`src/rtl/sensor_conditioner.sv`:
```
// sensor_conditioner: two-flop synchroniser, consecutive-sample debouncer and
// rising-edge pulse generator for the temperature and smoke sensor lines,
// plus a shared saturating counter of rejected glitches.
module sensor_conditioner #(
  parameter int DB_CYCLES = 8,
  parameter int CNT_W     = 4
) (
  input  logic       CLK_clk_i,
  input  logic       RST_rst_i,
  input  logic       Sensor_Temp_i,
  input  logic       Sensor_Humo_i,
  output logic       Temp_lvl_o,
  output logic       Humo_lvl_o,
  output logic       Temp_rise_o,
  output logic       Humo_rise_o,
  output logic [7:0] Glitch_cnt_o
);

  // Count value at which the next differing sample is the accepting one.
  localparam logic [CNT_W-1:0] DB_LAST = CNT_W'(DB_CYCLES - 1);
  localparam logic [CNT_W-1:0] CNT_ONE = CNT_W'(1);

  // Channel 0 is temperature, channel 1 is smoke.
  logic [1:0] w_raw;
  logic [1:0] w_lvl;
  logic [1:0] w_rise;
  logic [1:0] w_glitch;
  logic [7:0] r_gcnt;
  logic [8:0] w_gsum;

  assign w_raw = {Sensor_Humo_i, Sensor_Temp_i};

  generate
    for (genvar gi = 0; gi < 2; gi++) begin : g_ch
      logic             r_s1;
      logic             r_s2;
      logic             r_stable;
      logic             r_rise;
      logic [CNT_W-1:0] r_cnt;
      logic             w_diff;
      logic             w_accept;

      assign w_diff   = r_s2 ^ r_stable;
      assign w_accept = w_diff && (r_cnt == DB_LAST);
      // A run of differing samples broken before acceptance is a glitch.
      assign w_glitch[gi] = !w_diff && (r_cnt != '0);

      // Synchronise the raw line, count consecutive differing samples, accept.
      always_ff @(posedge CLK_clk_i or negedge RST_rst_i) begin
        if (!RST_rst_i) begin
          r_s1     <= 1'b0;
          r_s2     <= 1'b0;
          r_stable <= 1'b0;
          r_rise   <= 1'b0;
          r_cnt    <= '0;
        end else begin
          r_s1 <= w_raw[gi];
          r_s2 <= r_s1;
          if (w_accept) begin
            r_stable <= r_s2;
            r_cnt    <= '0;
            r_rise   <= r_s2;   // only a 0->1 acceptance pulses
          end else if (w_diff) begin
            r_cnt  <= r_cnt + CNT_ONE;
            r_rise <= 1'b0;
          end else begin
            r_cnt  <= '0;
            r_rise <= 1'b0;
          end
        end
      end

      assign w_lvl[gi]  = r_stable;
      assign w_rise[gi] = r_rise;
    end
  endgenerate

  // Nine-bit sum so two simultaneous glitches from 254 are seen as overflow.
  assign w_gsum = {1'b0, r_gcnt} + 9'(w_glitch[0]) + 9'(w_glitch[1]);

  // Saturating glitch counter shared by both channels.
  always_ff @(posedge CLK_clk_i or negedge RST_rst_i) begin
    if (!RST_rst_i) begin
      r_gcnt <= 8'd0;
    end else if (w_gsum[8]) begin
      r_gcnt <= 8'hFF;
    end else begin
      r_gcnt <= w_gsum[7:0];
    end
  end

  assign Temp_lvl_o   = w_lvl[0];
  assign Humo_lvl_o   = w_lvl[1];
  assign Temp_rise_o  = w_rise[0];
  assign Humo_rise_o  = w_rise[1];
  assign Glitch_cnt_o = r_gcnt;

endmodule

```
`config.mk`:
```
export PLATFORM = ihp-sg13g2
export DESIGN_NAME = sensor_conditioner
export DESIGN_NICKNAME = d
export VERILOG_FILES = /design/src/rtl/sensor_conditioner.sv
export SDC_FILE = /design/constraint.sdc
export NUM_CORES = 1
export LEC_CHECK = 0
export ABC_AREA = 1
export BUFFER_PORTS_ARGS = -buffer_cell sg13g2_buf_2
export CAP_MARGIN = 25
export CELL_PAD_IN_SITES_DETAIL_PLACEMENT = 0
export CELL_PAD_IN_SITES_GLOBAL_PLACEMENT = 1
export CORE_ASPECT_RATIO = 1.2
export CORE_UTILIZATION = 35
export CTS_BUF_LIST = sg13g2_buf_8
export CTS_CLUSTER_DIAMETER = 60
export DETAILED_ROUTE_END_ITERATION = 16
export PLACE_DENSITY = 0.75
export REMOVE_ABC_BUFFERS = 1
export SETUP_SLACK_MARGIN = 0.15
export SLEW_MARGIN = 20
export SYNTH_ARGS = -nofsm -noshare
export SYNTH_HDL_FRONTEND = slang
export SYNTH_SLANG_ARGS = --single-unit
```
`constraint.sdc`:
```
create_clock -name CLK_clk_i -period 1.8 [get_ports CLK_clk_i]
set_clock_uncertainty 0.15 [all_clocks]
set_input_delay 0.27 -clock CLK_clk_i [delete_from_list [all_inputs] [get_ports CLK_clk_i]]
set_output_delay 0.27 -clock CLK_clk_i [all_outputs]
set_load 0.01 [all_outputs]
```
==> impl_metrics.ini, run 1 <==
[timing]
finalHoldViolCount = 0
slew_violations = 0
post-route-period-util = 0.886
tns_ps = 0
drv_fanout = 0
finalSetupViolations = 0
rsz0062_at_grt = no
fmax_mhz = 627
tightest_slew_ps = 226
period_minus_slack_ps = 1590
relSlewSlack = 0.910

[global_route]
grt_pass1_wl_um = 3990
antenna_found_initial = 0
grt.overflow.total = 0
grt_use_total = 0.0337
grt_max_degree = 9
first_global_vias = 691

[clock_tree]
htreeDepth = 2
cts_tree = built
cts_buffers = 5
clk_path_buf_depth = 2
clkTransAtPathRegs_ps = 30
clk_latency_ps = 140
cts.sinks = 24
cts_hold_buf = 0
clock-root-buffer = buf_8

[routing]
drcViolationCount = 0
num_vias = 671
dr_wl_metal3_um = 1130
wl_metal4_um = 0
drt_iter0_markers = 41
detail-route-antenna-nets = 0
drt_first_pass_iters = 2
wirelength_um = 2530
routed_via_density = 5.41
wl_per_cell_um = 20.4
wl_metal2_um = 1400

[worst_setup_path]
reg2reg_from = Humo_lvl_o$_DFFE_PN0P_
r2r_cells = 10
cp.arrival_ps = 1470
cpMostUsedCell = nand3_1
r2r_end = Glitch_cnt_o[5]$_DFF_PN0_
required_ps = 1670
crit_path_cell_trace = xnor2_1 > nand2_2 > nor2_2 > a21oi_2 > nor3_2 > nand3_1 > nor2b_2 > nand3_1 > buf_4 > nand2_1
end_kind = register
crit_type = register to register
startpoint_type = register
slowest_stage = dfrbpq_2
cp_slowest_stage_delay_ps = 200
crit_fanout = 6
rrSetupSlack_ps = 210

[yosys]
yosysWarnings = 1
syn-cell-area_mm2 = 0.00178
syn_inst = 92
synth-seq-cells = 24
ys_seq_area_frac = 0.660
synth.lib_cells_used.distinct = 19
syn-mean-instance-area_um2 = 19.4

[layout]
drive_gt1_frac = 0.242
area_growth_pct = 19.7
nNetsFinal = 130
stdcell_area_mm2 = 0.00213
antenna_cells = 0

[run_status]
outcome = completed

[worst_hold_path]
hp-start = g_ch[0].r_s1$_DFF_PN0_
hp-class = register to register
hold_end = g_ch[0].r_s2$_DFF_PN0_
worstHoldPathCells = 0

[power_and_ir_drop]
cellPowerDensity_mw_per_mm2 = 788
power.leakage_uw = 0.181
peakVddDrop_uv = 6660

[floorplanning]
die_w_um = 100
die_y_um = 113
io_pins = 16
die_area_mm2 = 0.0113
tap_cells = 0
num_rows = 20
core_area_mm2 = 0.00490
start_util = 0.364

[placed_design]
hpwl_um = 1760
finalWeightedCongestion = 0.472
placed_area_mm2 = 0.00194
io_buffers = 15

[flow_run]
drv_cap = 0
==> layer usage <==
layer,track usage,up-vias,share of wire
Metal2,0.0788,297,0.55
Metal3,0.0581,0,0.45
Metal4,0,0,0
Metal5,0,-,0
Metal1,-,374,-
==> layout make-up <==
cell class                 instances  area, um^2
clock buffer                       5         118
multi-input combinational         57         546
sequential                        24        1180
inverter                          11        59.9
timing repair buffer              27         230
fill                             311        2770
==> cells by family after synthesis <==
| family | after synthesis | synth area share |
|---|---|---|
| XOR/XNOR | 6 | 0.0489 |
| buffers and inverters | 11 | 0.0336 |
| AND/OR/NAND/NOR | 43 | 0.209 |
| AO/OA/AOI/OAI | 8 | 0.0489 |
| flip-flops | 24 | 0.660 |
==> what timing repair did <==
| action | 4_1_cts | 5_1_grt |
|---|---|---|
| pin swaps | 1 | 6 |
| setup buffers | 1 | 8 |
| gates resized for setup | 0 | 1 |
| endpoints found under the setup margin | 1 | 7 |
==> report_power, final <==
| group | internal, uW | switching (uW) |
|---|---|---|
| clock network | 205 | 121 |
| logic | 185 | 196 |
| registers | 914 | 57.8 |
==> flip-flops by register name, summed over array words and instances, names as in the netlist <==
| signal | flops |
|---|---|
| g_ch.r_s1 | 2 |
| g_ch.r_s2 | 2 |
| Humo_lvl_o | 1 |
| Temp_rise_o | 1 |
| Glitch_cnt_o | 8 |
| g_ch.r_cnt | 8 |
| Humo_rise_o | 1 |
| Temp_lvl_o | 1 |
==> cells in the final DEF (no fill, tap or decap), drive strengths merged <==
master   n
buf     32
dfrbpq  24
nand2   13
nor2    12
inv     11
nor3     6
nand2b   5
a21oi    5
xnor2    4
nor2b    4
nand3    3
xor2     2
o21ai    2
a21o     1
==> per-stage QoR <==
step,hold WS (ps),util,power (uW),instances,setup slack (ps)
after global routing,50.5,0.435,1780,124,95.5
after detailed placement,36.6,0.396,1330,110,166
final,42.6,0.435,1680,124,206
after floorplan,33.6,-,1210,92,326
after CTS,44.0,0.423,1670,116,198
after global placement,37.1,0.396,1330,110,230
==> worst max-delay path by stage <==
stage | start | to | slack, ps | cells past startpoint
3_3_place_gp | g_ch[1].r_s2$_DFF_PN0_ | Glitch_cnt_o[5]$_DFF_PN0_ | 230 | 9
5_1_grt | g_ch[1].r_s2$_DFF_PN0_ | Glitch_cnt_o[5]$_DFF_PN0_ | 100 | 10
3_5_place_dp | Humo_lvl_o$_DFFE_PN0P_ | Glitch_cnt_o[5]$_DFF_PN0_ | 170 | 9
4_1_cts | Humo_lvl_o$_DFFE_PN0P_ | Glitch_cnt_o[5]$_DFF_PN0_ | 200 | 10
2_1_floorplan | Humo_lvl_o$_DFFE_PN0P_ | Glitch_cnt_o[0]$_DFF_PN0_ | 330 | 9
6_report | Humo_lvl_o$_DFFE_PN0P_ | Glitch_cnt_o[5]$_DFF_PN0_ | 210 | 10
==> Yosys cell counts <==
library cell / count / area share
nand2_1: 11 / 0.045
nor3_1: 5 / 0.025
xnor2_1: 4 / 0.033
nor2_1: 11 / 0.045
a21oi_2: 2 / 0.016
dfrbpq_1: 24 / 0.66
nor2_2: 1 / 0.0061
xor2_1: 2 / 0.016
o21ai_1: 2 / 0.010
nor2b_1: 3 / 0.015
nand2b_1: 4 / 0.020
nand3_1: 3 / 0.015
nor3_2: 1 / 0.0092
nand2_2: 2 / 0.012
a21o_1: 1 / 0.0071
nor2b_2: 1 / 0.0071
inv_1: 11 / 0.034
a21oi_1: 3 / 0.015
nand2b_2: 1 / 0.0081
==> critical path: cells and delay by family, from the launching register on <==
family                 cells  cell delay (ps)
AO/OA/AOI/OAI              1               50
XOR/XNOR                   1              170
buffers and inverters      1              120
flip-flops                 1              200
AND/OR/NAND/NOR            7              770
(Power assumes the default switching activity.)
==> run 2, diff against run 1 <==
--- a/config.mk
+++ b/config.mk
@@ -6,11 +6,12 @@
 export NUM_CORES = 1
 export LEC_CHECK = 0
 export ABC_AREA = 1
-export BUFFER_PORTS_ARGS = -buffer_cell sg13g2_buf_2
+export BUFFER_PORTS_ARGS = -buffer_cell sg13g2_buf_1
 export CAP_MARGIN = 25
 export CELL_PAD_IN_SITES_DETAIL_PLACEMENT = 0
 export CELL_PAD_IN_SITES_GLOBAL_PLACEMENT = 1
 export CORE_ASPECT_RATIO = 1.2
+export CORE_MARGIN = 20
 export CORE_UTILIZATION = 35
 export CTS_BUF_LIST = sg13g2_buf_8
 export CTS_CLUSTER_DIAMETER = 60
==> impl_metrics.ini, run 2 (synthesized netlist as in run 1, its figures left out) <==
[worst_setup_path]
reg2reg_from = Humo_lvl_o$_DFFE_PN0P_
r2r_end = Glitch_cnt_o[4]$_DFF_PN0_
rrSetupSlack_ps = 310
end_kind = register
required_ps = 1670
critPathBufInv = 1
startpoint = Humo_lvl_o$_DFFE_PN0P_
r2r_cells = 10
cpMostUsedCell = nand3_1
crit_path_end = Glitch_cnt_o[4]$_DFF_PN0_
crit_path_cell_trace = xnor2_1 > nand2_2 > nor2_2 > a21oi_2 > nor3_2 > nand3_1 > nor2b_2 > nand3_1 > buf_4 > nand2_1
cp_slowest_stage_delay_ps = 210
cp.arrival_ps = 1360
startpoint_type = register
crit_fanout = 6
crit_family = simple AND/OR/NAND/NOR gates
cp.depth = 10
crit_type = register to register
slowest_stage = dfrbpq_1

[power_and_ir_drop]
peakVddDrop_uv = 5720
cellPowerDensity_mw_per_mm2 = 794
power.leakage_uw = 0.170
total_power_uw = 1630

[placed_design]
placed_area_mm2 = 0.00191
io_buffers = 15
dp_cells = 110
pre_cts_ws_ps = 150
hpwl_um = 1810
finalWeightedCongestion = 0.491

[clock_tree]
clkTransAtPathRegs_ps = 30
clock-root-buffer = buf_8
cts_buffers = 5
cts.sinks = 24
clk_path_buf_depth = 2
cts_tree = built
cts_hold_buf = 0
clk_latency_ps = 140
htreeDepth = 2

[floorplanning]
core_area_mm2 = 0.00465
start_util = 0.383
io_pins = 16
die_w_um = 105
die_area_mm2 = 0.0124
tap_cells = 0
num_rows = 19
die_y_um = 118

[timing]
fmax_mhz = 673
period_minus_slack_ps = 1490
setup_slack_ps = 313
drv_fanout = 0
finalHoldViolCount = 0
tns_ps = 0
rsz0062_at_grt = no
relSlewSlack = 0.910
post-route-period-util = 0.826
tightest_slew_ps = 226
slew_violations = 0
finalSetupViolations = 0

[routing]
drt_iter0_markers = 29
dr_wl_metal3_um = 1090
num_vias = 618
detail-route-antenna-nets = 0
routed_via_density = 5.24
wl_metal2_um = 1230
wirelength_um = 2310
drt_first_pass_iters = 3
wl_per_cell_um = 19.6
wl_metal4_um = 0
drcViolationCount = 0

[layout]
layout_common_cells = dfrbpq_1, buf_1, inv_1, nand2_1, nor2_1
area_growth_pct = 15.6
stdcell_count = 118
drive_gt1_frac = 0.119
antenna_cells = 0
stdcell_area_mm2 = 0.00206
nNetsFinal = 124
final_common_cell = dfrbpq_1

[global_route]
grt_use_total = 0.0293
first_global_vias = 673
antenna_found_initial = 0
grt.overflow.total = 0
grt_pass1_wl_um = 3840
grt_max_degree = 9

[run_status]
outcome = completed

[flow_run]
drv_cap = 0

[worst_hold_path]
hp-class = register to register
-- run 2: power breakdown --
group	switching [uW]	internal [uW]	total (uW)
Sequential	56.8	913	970
Combinational	187	155	342
Clock	118	204	323
-- run 2: final cells by class --
type | instances | area [um^2]
clock buffer | 5 | 118
multi-input combinational | 57 | 546
fill | 289 | 2590
timing repair buffer | 21 | 160
inverter | 11 | 59.9
sequential | 24 | 1180
-- run 2: worst reg2reg max path, stage delays in order (launching register included) --
cell and delay (ps):
dfrbpq_1 210, xnor2_1 150, nand2_2 90, nor2_2 70, a21oi_2 50, nor3_2 130
nand3_1 170, nor2b_2 110, nand3_1 100, buf_4 100, nand2_1 30
-- run 2: worst min path at each step --
stage,to,startpoint,cells after the start
2_1_floorplan,g_ch[0].r_s2$_DFF_PN0_,g_ch[0].r_s1$_DFF_PN0_,0
3_3_place_gp,g_ch[1].r_s2$_DFF_PN0_,g_ch[1].r_s1$_DFF_PN0_,0
3_5_place_dp,g_ch[1].r_s2$_DFF_PN0_,g_ch[1].r_s1$_DFF_PN0_,0
4_1_cts,g_ch[1].r_s2$_DFF_PN0_,g_ch[1].r_s1$_DFF_PN0_,0
5_1_grt,g_ch[1].r_s2$_DFF_PN0_,g_ch[1].r_s1$_DFF_PN0_,0
6_report,g_ch[1].r_s2$_DFF_PN0_,g_ch[1].r_s1$_DFF_PN0_,0
-- run 2: routing by layer --
layer / global-route usage / up-vias / share of wire
Metal5: 0 / - / 0
Metal1: - / 360 / -
Metal3: 0.0514 / 0 / 0.47
Metal2: 0.0673 / 258 / 0.53
Metal4: 0 / 0 / 0
-- run 2: repair_timing --
item                                    in CTS  in global routing
setup buffers                                1                  2
gates resized for setup                      0                  0
endpoints found under the setup margin       6                  6
pin swaps                                    1                  3
-- run 2: per-stage QoR --
step / utilization / hold slack (ps)
after CTS: 0.438 / 42.0
after global routing: 0.442 / 51.3
final: 0.442 / 41.9
after detailed placement: 0.411 / 34.2
after global placement: 0.411 / 34.7
after floorplan: - / 33.6
==> run 3, diff against run 2 <==
==> constraint.sdc (replaced) <==
create_clock -name CLK_clk_i -period 1.5 [get_ports CLK_clk_i]
set_clock_uncertainty 0.15 [all_clocks]
set_input_delay 0.225 -clock CLK_clk_i [delete_from_list [all_inputs] [get_ports CLK_clk_i]]
set_output_delay 0.225 -clock CLK_clk_i [all_outputs]
set_load 0.01 [all_outputs]
==> impl_metrics.ini, run 3 (synthesized netlist as in run 1, its figures left out) <==
[floorplanning]
die_y_um = 118
tap_cells = 0
io_pins = 16
core_area_mm2 = 0.00465
die_w_um = 105
die_area_mm2 = 0.0124
start_util = 0.383
num_rows = 19

[timing]
tightest_slew_ps = 222
relSlewSlack = 0.911
tns_ps = 0
finalSetupViolations = 0
slew_violations = 0
setup_slack_ps = 150
period_minus_slack_ps = 1350
rsz0062_at_grt = yes
fmax_mhz = 741
drv_fanout = 0
post-route-period-util = 0.900
finalHoldViolCount = 0

[layout]
area_growth_pct = 18.6
drive_gt1_frac = 0.128
final_common_cell = buf_1
nNetsFinal = 131
layout_common_cells = buf_1, dfrbpq_1, inv_1, nand2_1, nor2_1
antenna_cells = 0
nFillCells = 283
fin_util = 0.454

[worst_setup_path]
cp.arrival_ps = 1230
r2r_cells = 9
crit_fanout = 6
end_kind = register
crit_type = register to register
startpoint_type = register
required_ps = 1380

[routing]
drt_iter0_markers = 28
drt_first_pass_iters = 2
wl_per_cell_um = 19.8
wirelength_um = 2470
num_vias = 674
drcViolationCount = 0
routed_via_density = 5.39
detail-route-antenna-nets = 0

[clock_tree]
cts_buffers = 5
clkTransAtPathRegs_ps = 30
clk_path_buf_depth = 2
htreeDepth = 2
clock-root-buffer = buf_8
cts_hold_buf = 0
clk_latency_ps = 140
cts_tree = built
cts.sinks = 24

[flow_run]
drv_cap = 0

[placed_design]
pre_cts_ws_ps = 82.9
hpwl_um = 1880
finalWeightedCongestion = 0.503
io_buffers = 15

[run_status]
outcome = completed

[global_route]
grt_max_degree = 9
antenna_found_initial = 0
grt_use_total = 0.0325
grt_pass1_wl_um = 4180
first_global_vias = 710
grt.overflow.total = 0

[power_and_ir_drop]
cellPowerDensity_mw_per_mm2 = 943
power.leakage_uw = 0.168
peakVddDrop_uv = 3620

[worst_hold_path]
hp-class = input pin to register
worstHoldPathCells = 1
## run 3: layer usage
layer / global-route usage / routed length, um
Metal5: 0 / 0
Metal4: 0 / 31
Metal3: 0.0541 / 1090
Metal2: 0.0787 / 1350
## run 3: final cells by class
class                           instances  area (um^2)  area share
Sequential cell                        24         1180       0.558
Multi-Input combinational cell         57          546       0.258
Timing Repair Buffer                   28          210      0.0996
Clock buffer                            5          118      0.0558
Inverter                               11         59.9      0.0283
## run 3: worst paths after layout
kind | startpoint | to | slack, ps
worst max-delay path | Temp_lvl_o$_DFFE_PN0P_ | Glitch_cnt_o[5]$_DFF_PN0_ | 150
worst min-delay path | Sensor_Temp_i | g_ch[0].r_s1$_DFF_PN0_ | 20
worst max register to register | Temp_lvl_o$_DFFE_PN0P_ | Glitch_cnt_o[5]$_DFF_PN0_ | 150
worst min register to register | g_ch[1].r_s1$_DFF_PN0_ | g_ch[1].r_s2$_DFF_PN0_ | 40
max in group asynchronous | RST_rst_i | Glitch_cnt_o[6]$_DFF_PN0_ | 710
min in group asynchronous | RST_rst_i | Temp_rise_o$_DFF_PN0_ | 200
## run 3: report_power, final
part | switching (uW) | internal [uW] | total, uW
registers | 66.0 | 1100 | 1160
clock network | 145 | 245 | 391
logic | 236 | 204 | 440
## run 3: metrics by stage
| stage | power (uW) | hold WS, ps | cells | area, um^2 |
|---|---|---|---|---|
| floorplan | 1460 | 33.6 | 92 | 1780 |
| global placement | 1590 | 34.3 | 113 | 1930 |
| detailed placement | 1600 | 35.6 | 113 | 1930 |
| CTS | 1990 | 11.2 | 120 | 2070 |
| global route | 2110 | 8.15 | 125 | 2110 |
| finish | 1990 | 17.7 | 125 | 2110 |
## run 3: repair_timing
action / in CTS / in global routing
endpoints found under the setup margin: 6 / 8
setup buffers: 2 / 5
hold endpoints to repair: 0 / 0
resized for setup: 0 / 2
pin swaps: 2 / 5
## run 3: critical path, stage by stage, from the launching register on
cell      delay [ps]
dfrbpq_1         200
xor2_1           140
a21oi_2          120
a21oi_2          110
nor3_2           110
nand3_1          120
nor2b_2           70
nand3_1           80
buf_4            100
nand2_1           40
